===== src/rtl/cla_pkg.sv =====
// Shared helpers and types for the pipelined carry-lookahead adder.
// Provides group count, legal-GROUP check and the per-stage flag bundle.
package cla_pkg;

    function automatic int unsigned cla_groups(input int unsigned width, input int unsigned group);
        return width / group;
    endfunction

    // Only these group sizes have a balanced lookahead tree in the datapath.
    function automatic bit cla_group_ok(input int unsigned group);
        return (group == 32'd2) || (group == 32'd4) || (group == 32'd8);
    endfunction

    typedef struct packed {
        logic s3;
        logic s2;
        logic s1;
    } stage_bits_t;

endpackage


===== src/rtl/cla_group_lookahead.sv =====
// Group propagate/generate for one GROUP-bit slice of the lookahead adder.
module cla_group_lookahead
    import cla_pkg::*;
#(
    parameter int unsigned GROUP = 4
) (
    input  logic [GROUP-1:0] p_i,
    input  logic [GROUP-1:0] g_i,
    output logic             grp_p_o,
    output logic             grp_g_o
);

    // Gk = g[n-1] | p[n-1]g[n-2] | ... | p[n-1..1]g[0], folded LSB-first.
    always_comb begin
        grp_p_o = &p_i;
        grp_g_o = 1'b0;
        for (int i = 0; i < int'(GROUP); i++) begin
            grp_g_o = g_i[i] | (p_i[i] & grp_g_o);
        end
    end

endmodule


===== src/rtl/cla_pipe_adder.sv =====
// Three-stage pipelined carry-lookahead adder/subtractor with valid/ready flow control.
// S1: operand p/g, S2: group carries, S3: in-group carries, sum, cout, overflow.
module cla_pipe_adder
    import cla_pkg::*;
#(
    parameter int unsigned WIDTH = 16,
    parameter int unsigned GROUP = 4
) (
    input  logic             clk,
    input  logic             rst,
    input  logic             in_valid,
    output logic             in_ready,
    input  logic [WIDTH-1:0] in_a,
    input  logic [WIDTH-1:0] in_b,
    input  logic             in_cin,
    input  logic             in_sub,
    output logic             out_valid,
    input  logic             out_ready,
    output logic [WIDTH-1:0] out_sum,
    output logic             out_cout,
    output logic             out_ovf
);

    localparam int unsigned NG = cla_groups(WIDTH, GROUP);

    if (!cla_group_ok(GROUP) || (WIDTH % GROUP) != 0 || WIDTH < GROUP) begin : g_bad_params
        $error("cla_pipe_adder: illegal WIDTH/GROUP combination");
    end

    stage_bits_t v_q;
    logic        en1_c, en2_c, en3_c;

    logic [WIDTH-1:0] p1_d, g1_d, p1_q, g1_q;
    logic             c01_d, c01_q;

    logic [WIDTH-1:0] p2_q, g2_q;
    logic [NG:0]      cg2_d, cg2_q;
    logic [NG-1:0]    grp_p_c, grp_g_c;

    logic [WIDTH-1:0] bit_c;
    logic [WIDTH-1:0] sum_d, sum_q;
    logic             cout_d, cout_q, ovf_d, ovf_q;

    // A stage may advance when it is empty or the stage after it advances.
    assign en3_c    = !v_q.s3 | out_ready;
    assign en2_c    = !v_q.s2 | en3_c;
    assign en1_c    = !v_q.s1 | en2_c;
    assign in_ready = en1_c;

    // Subtract is A + ~B + 1; carry-in only matters in add mode.
    always_comb begin
        p1_d  = in_a ^ (in_sub ? ~in_b : in_b);
        g1_d  = in_a & (in_sub ? ~in_b : in_b);
        c01_d = in_sub | in_cin;
    end

    for (genvar k = 0; k < int'(NG); k++) begin : g_grp
        cla_group_lookahead #(
            .GROUP (GROUP)
        ) u_gla (
            .p_i     (p1_q[k*GROUP +: GROUP]),
            .g_i     (g1_q[k*GROUP +: GROUP]),
            .grp_p_o (grp_p_c[k]),
            .grp_g_o (grp_g_c[k])
        );
    end

    // Group carries ripple across groups from the stage-1 carry-in.
    always_comb begin
        logic run;
        cg2_d    = '0;
        run      = c01_q;
        cg2_d[0] = c01_q;
        for (int k = 0; k < int'(NG); k++) begin
            run        = grp_g_c[k] | (grp_p_c[k] & run);
            cg2_d[k+1] = run;
        end
    end

    // Per-bit carries inside each group, seeded from that group's carry.
    always_comb begin
        logic run;
        bit_c = '0;
        run   = 1'b0;
        for (int k = 0; k < int'(NG); k++) begin
            run = cg2_q[k];
            for (int j = 0; j < int'(GROUP); j++) begin
                bit_c[k*GROUP + j] = run;
                run = g2_q[k*GROUP + j] | (p2_q[k*GROUP + j] & run);
            end
        end
        sum_d  = p2_q ^ bit_c;
        cout_d = cg2_q[NG];
        ovf_d  = bit_c[WIDTH-1] ^ cg2_q[NG];
    end

    always_ff @(posedge clk) begin
        if (rst) begin
            v_q    <= '0;
            p1_q   <= '0;
            g1_q   <= '0;
            c01_q  <= 1'b0;
            p2_q   <= '0;
            g2_q   <= '0;
            cg2_q  <= '0;
            sum_q  <= '0;
            cout_q <= 1'b0;
            ovf_q  <= 1'b0;
        end else begin
            if (en1_c) begin
                v_q.s1 <= in_valid;
                p1_q   <= p1_d;
                g1_q   <= g1_d;
                c01_q  <= c01_d;
            end
            if (en2_c) begin
                v_q.s2 <= v_q.s1;
                p2_q   <= p1_q;
                g2_q   <= g1_q;
                cg2_q  <= cg2_d;
            end
            if (en3_c) begin
                v_q.s3 <= v_q.s2;
                sum_q  <= sum_d;
                cout_q <= cout_d;
                ovf_q  <= ovf_d;
            end
        end
    end

    assign out_valid = v_q.s3;
    assign out_sum   = sum_q;
    assign out_cout  = cout_q;
    assign out_ovf   = ovf_q;

endmodule

===== config.mk =====
export PLATFORM = asap7
export DESIGN_NAME = cla_pipe_adder
export DESIGN_NICKNAME = d
export VERILOG_FILES = /design/src/rtl/cla_pkg.sv /design/src/rtl/cla_group_lookahead.sv /design/src/rtl/cla_pipe_adder.sv
export SDC_FILE = /design/constraint.sdc
export NUM_CORES = 1
export LEC_CHECK = 0
export BUFFER_PORTS_ARGS = -buffer_cell BUFx2_ASAP7_75t_R
export CAP_MARGIN = 10
export CORE_MARGIN = 2
export CORE_UTILIZATION = 40
export CORNER = BC
export CTS_CLUSTER_SIZE = 40
export DETAILED_ROUTE_END_ITERATION = 6
export PLACE_DENSITY = 0.6
export SLEW_MARGIN = 10
export SYNTH_ARGS = -nofsm -noshare
export SYNTH_HDL_FRONTEND = slang
export SYNTH_SLANG_ARGS = --single-unit

===== constraint.sdc =====
# times in ps, capacitances in fF
create_clock -name clk -period 300 [get_ports clk]
set_input_delay 45 -clock clk [delete_from_list [all_inputs] [get_ports clk]]
set_output_delay 45 -clock clk [all_outputs]
set_load 1 [all_outputs]

-- Yosys cells after proc, flatten, opt, wreduce, memory -nomap -nowiden
Index checks and enable logic that the tools add are counted.
Widths: inputs -> output; s select.
- $add $sub $neg: 0
- $mul: 0
- div/mod/pow operators: 0
- order comparisons: 0
- eq/ne operators: 0
- shift-type cells: 0
- multiplexer cells: 1
- bitwise operators: 65
- reduce and logical (&&, ||, !) cells: 7
- operators by type and width (operator ; count):
    $or 1x1->1 ; 32
    $xor 16x16->16 ; 2
    $and 1x1->1 ; 28
    $and 16x16->16 ; 1
    $mux 16 ; 1
    $not 16->16 ; 1
    $reduce_and 4->1 ; 4
    $logic_not 1->1 ; 3
    $xor 1x1->1 ; 1
- register bits after elaboration: 90
- latch bits: 0
- memory bits (writable): 0
- ROM bits: 0
- input bits: 38
- output and inout bits: 20
- logic and storage cells: 85
- memories: 0

-- Logic depth before layout (Yosys ltp)
- depth after elaboration: 13
- depth in mapped cells: 6
- gate-level depth less buffers: 4

-- By module
A second synthesis with hierarchy kept.
- cell total of the unflattened synthesis: 473
- area total of the unflattened synthesis: 62.344 um^2
- modules (own cells, without submodules) (module ; times used ; cells an instance ; area each (um^2) ; sequential area each (um^2)):
    cla_pipe_adder ; 1 ; 457 ; 60.653 ; 25.369
    cla_group_lookahead ; 4 ; 4 ; 0.423 ; 0.000

-- Least setup slack after synthesis
OpenSTA, ideal clock, no wires.
- kind: reg2out
- start point: register v_q (netlist bit out_valid)
- end point: output port in_ready
- data arrival time: 125.6 ps
- data required time: 255.0 ps
- path slack: 129.4 ps
- cell stages (with the launch flop): 5
- buffers on the path: 3
- cells stage by stage: DFFHQNx1 -> OR4x1 -> BUFx6f -> BUFx12f -> BUFx12f
- word-level cells in the longest chain between the ends: 4
- ends and longest elaborated chain (item ; line ; source):
    from (decl) ; cla_pipe_adder.sv:30 ; stage_bits_t v_q;
    $logic_not 1->1 ; cla_pipe_adder.sv:45 ; assign en3_c = !v_q.s3 | out_ready;
    $or 1x1->1 ; cla_pipe_adder.sv:45 ;
    $or 1x1->1 ; cla_pipe_adder.sv:46 ; assign en2_c = !v_q.s2 | en3_c;
    $or 1x1->1 ; cla_pipe_adder.sv:47 ; assign en1_c = !v_q.s1 | en2_c;
    to (decl) ; cla_pipe_adder.sv:12 ; output logic in_ready,
Every way passes these cells.

-- Worst setup path after layout
Same ends and word-level chain as after synthesis.

==> reports/qor.txt <==
outcome: finished, final reports clean
DR WL M3: 437 um
Clock Latency Late Sink: 48 ps
nets@finish: 568
Min Clock Period, post-route: 235.9 ps
worst hold path cell count: 3
DRC viols: 0
CP Capture Type: output pin
sequential fraction of the synthesis area: 0.3915
relative slew slack: 0.6540
wl on M2: 546 um
RePlAce Congestion: 0.5240
kind of critical path: reg -> out
synth-to-layout area growth: 9.788%
final std cells w/o fill: 627
antenna cell count: 0
Cell Pwr Density: 13620 mW/mm2
Via density: 6.399
htree depth: 3
Routed M4 length: 76 um
max-cap violations: 0
Worst Setup Start Kind: flop
Final HPWL DP: 820.9 um
Mapped Area: 64.79 um2
Max Buffers Root-to-Sink: 2
critical path arrival: 191 ps
hold buffers post-CTS: 0
first-pass GRT wire length: 1.789 mm
Final Slew Violations: 0
Placed Instances: 611
iteration count of the initial detailed-routing pass: 3
Global Route Usage Sum: 0.04859
Initial DRC Count: 112
Avg Inst Size Synth: 0.1336 um2
drt total wl: 1.106 mm
PortBufs: 57
count of different cell masters after synthesis: 30
CP max FO: 18
syn_nets: 523
Hold Crit Class: in -> reg
Num CTS Buffers: 9
CTS root buffer: BUFx4
TritonCTS clock tree: built
Clock Sinks: 87
worst-margin pin slew: 110.7 ps
Final ANT Viol Nets: 0
final setup skew: 3.125 ps
LEAKAGE: 46.67 nW
Post CTS Setup Buffer Count: 0
Initial Util: 0.4129
CORE AREA: 156.9 um2
total congestion overflow: 0
Die X: 16.73 um
site row count: 46
CP Data Required Time: 255 ps
Cells after Synth: 485
DR vias: 4012
CTS resizes: 0
overall power: 0.9688 mW
die height: 16.73 um
max frequency: 4238 MHz
DIE AREA: 279.8 um2
WL per Instance: 1.764 um
clock-pin slew on the worst setup and hold paths: 19 ps
largest net degree at the start of global routing: 57
peak supply drop: 0.003136 V
setup violators final: 0
Final Hold Fails: 0
I/O Pins: 58
vias in the first global route: 3690
Worst R2R Path Depth: 5
RSZ-0062 raised after global routing: no
YS warnings: 1
flops & latches, synth: 87
setup TNS: 0 ps
proportion of layout cells with a drive suffix above 1: 0.4318
Tcrit/Tclk final: 0.7865
[logic make-up after synthesis]
logic type,after synthesis,share of synthesized area
AND/OR/NAND/NOR,150,0.2153
AO/OA/AOI/OAI,118,0.1962
flip-flops,87,0.3915
buffers and inverters,86,0.08776
XOR/XNOR,44,0.1091
[power breakdown]
| group | leakage [nW] | total, mW | internal, mW | switching [mW] |
|---|---|---|---|---|
| sequential | 14.1 | 0.506 | 0.475 | 0.0305 |
| clock | 1.51 | 0.293 | 0.139 | 0.155 |
| combinational | 31.0 | 0.169 | 0.107 | 0.0629 |
| total | 46.7 | 0.969 | 0.721 | 0.248 |
[worst max-delay path, cell delays in order (launching register included)]
cell,delay [ps]
DFFHQNx1,53
OR4x2,61
BUFx2,26
[final cells by class]
class	instances	area (um2)
repair buffers	65	5.030
clock buffers	12	1.589
flip-flops and latches	87	25.37
fillers	782	85.80
clock inverters	4	0.2916
multi-input cells	312	33.75
well taps	92	2.683
inverters	55	2.420
[stage by stage]
stage	util	hold slack [ps]	cell area (um2)	setup WS [ps]
floorplan	-	34.55	64.79	129.4
CTS	0.4533	4.726	71.14	60.62
finish	0.4533	7.168	71.14	64.05
global placement	0.4413	35.42	69.26	89.78
global route	0.4533	5.500	71.14	56.97
detailed placement	0.4413	36.41	69.26	86.92
[registers in the layout (all words and copies together), names as in the netlist]
register / count
c01_q: 1
cg2_q: 5
g1_q: 16
g2_q: 12
out_cout: 1
out_ovf: 1
out_sum: 16
out_valid: 1
p1_q: 16
p2_q: 16
v_q: 2
[layer usage]
layer | GRT usage | vias to the layer above | share of wire
M1 | - | 1698 | -
M2 | 0.1235 | 2138 | 0.49
M3 | 0.07639 | 130 | 0.40
M4 | 0.01977 | 46 | 0.069
M5 | 0.02025 | 0 | 0.042
M6 | 0 | 0 | 0
M7 | 0 | - | 0
[layout by cell type, fill, tap and decap left out, types with 2 or more instances in the layout]
cell,n
NOR2x1,37
XNOR2x2,8
AND5x1,2
NAND3x1,3
AND4x1,5
AO221x1,2
BUFx3,5
AOI21x1,2
OR4x1,7
AND3x1,16
OR2x2,3
INVx1,54
BUFx4f,2
BUFx6f,3
BUFx2,57
OA211x2,41
AO21x1,18
BUFx4,9
OR3x1,8
DFFHQNx1,87
XOR2x2,35
OA21x2,42
AO22x1,2
OAI21x1,10
INVx3,4
OR5x1,3
AND2x2,18
NOR3x1,3
NAND2x1,43
[synth_stat cells (all sizes together)]
cell type / number / area (um2)
OA211: 41 / 4.782
OR4: 8 / 0.8165
OR5: 3 / 0.3499
AO22: 2 / 0.2624
AND5: 2 / 0.2333
NOR2: 37 / 3.237
NAND2: 43 / 3.762
AOI21: 2 / 0.2333
AO221: 2 / 0.2916
AO32: 1 / 0.1166
OR2: 3 / 0.2624
AO21: 18 / 1.575
NOR3: 3 / 0.4811
INV: 55 / 2.406
NAND3: 3 / 0.4811
XOR2: 36 / 5.788
XNOR2: 8 / 1.283
OAI21: 10 / 1.166
OA21: 42 / 4.287
BUF: 31 / 3.281
OR3: 8 / 0.6998
AND2: 19 / 1.720
AND3: 16 / 1.400
DFFHQN: 87 / 25.37
AND4: 5 / 0.5103
[path summary, 6_finish.rpt]
check        slack (ps)                   end                   start
max                  64              in_ready  out_valid$_SDFFE_PP0P_
min                   7   v_q[0]$_SDFFE_PP0P_                in_valid
max reg2reg          98  p1_q[3]$_SDFFE_PP0P_  out_valid$_SDFFE_PP0P_
min reg2reg          36   v_q[1]$_SDFFE_PP0P_     v_q[0]$_SDFFE_PP0P_
(Power assumes the default switching activity.)
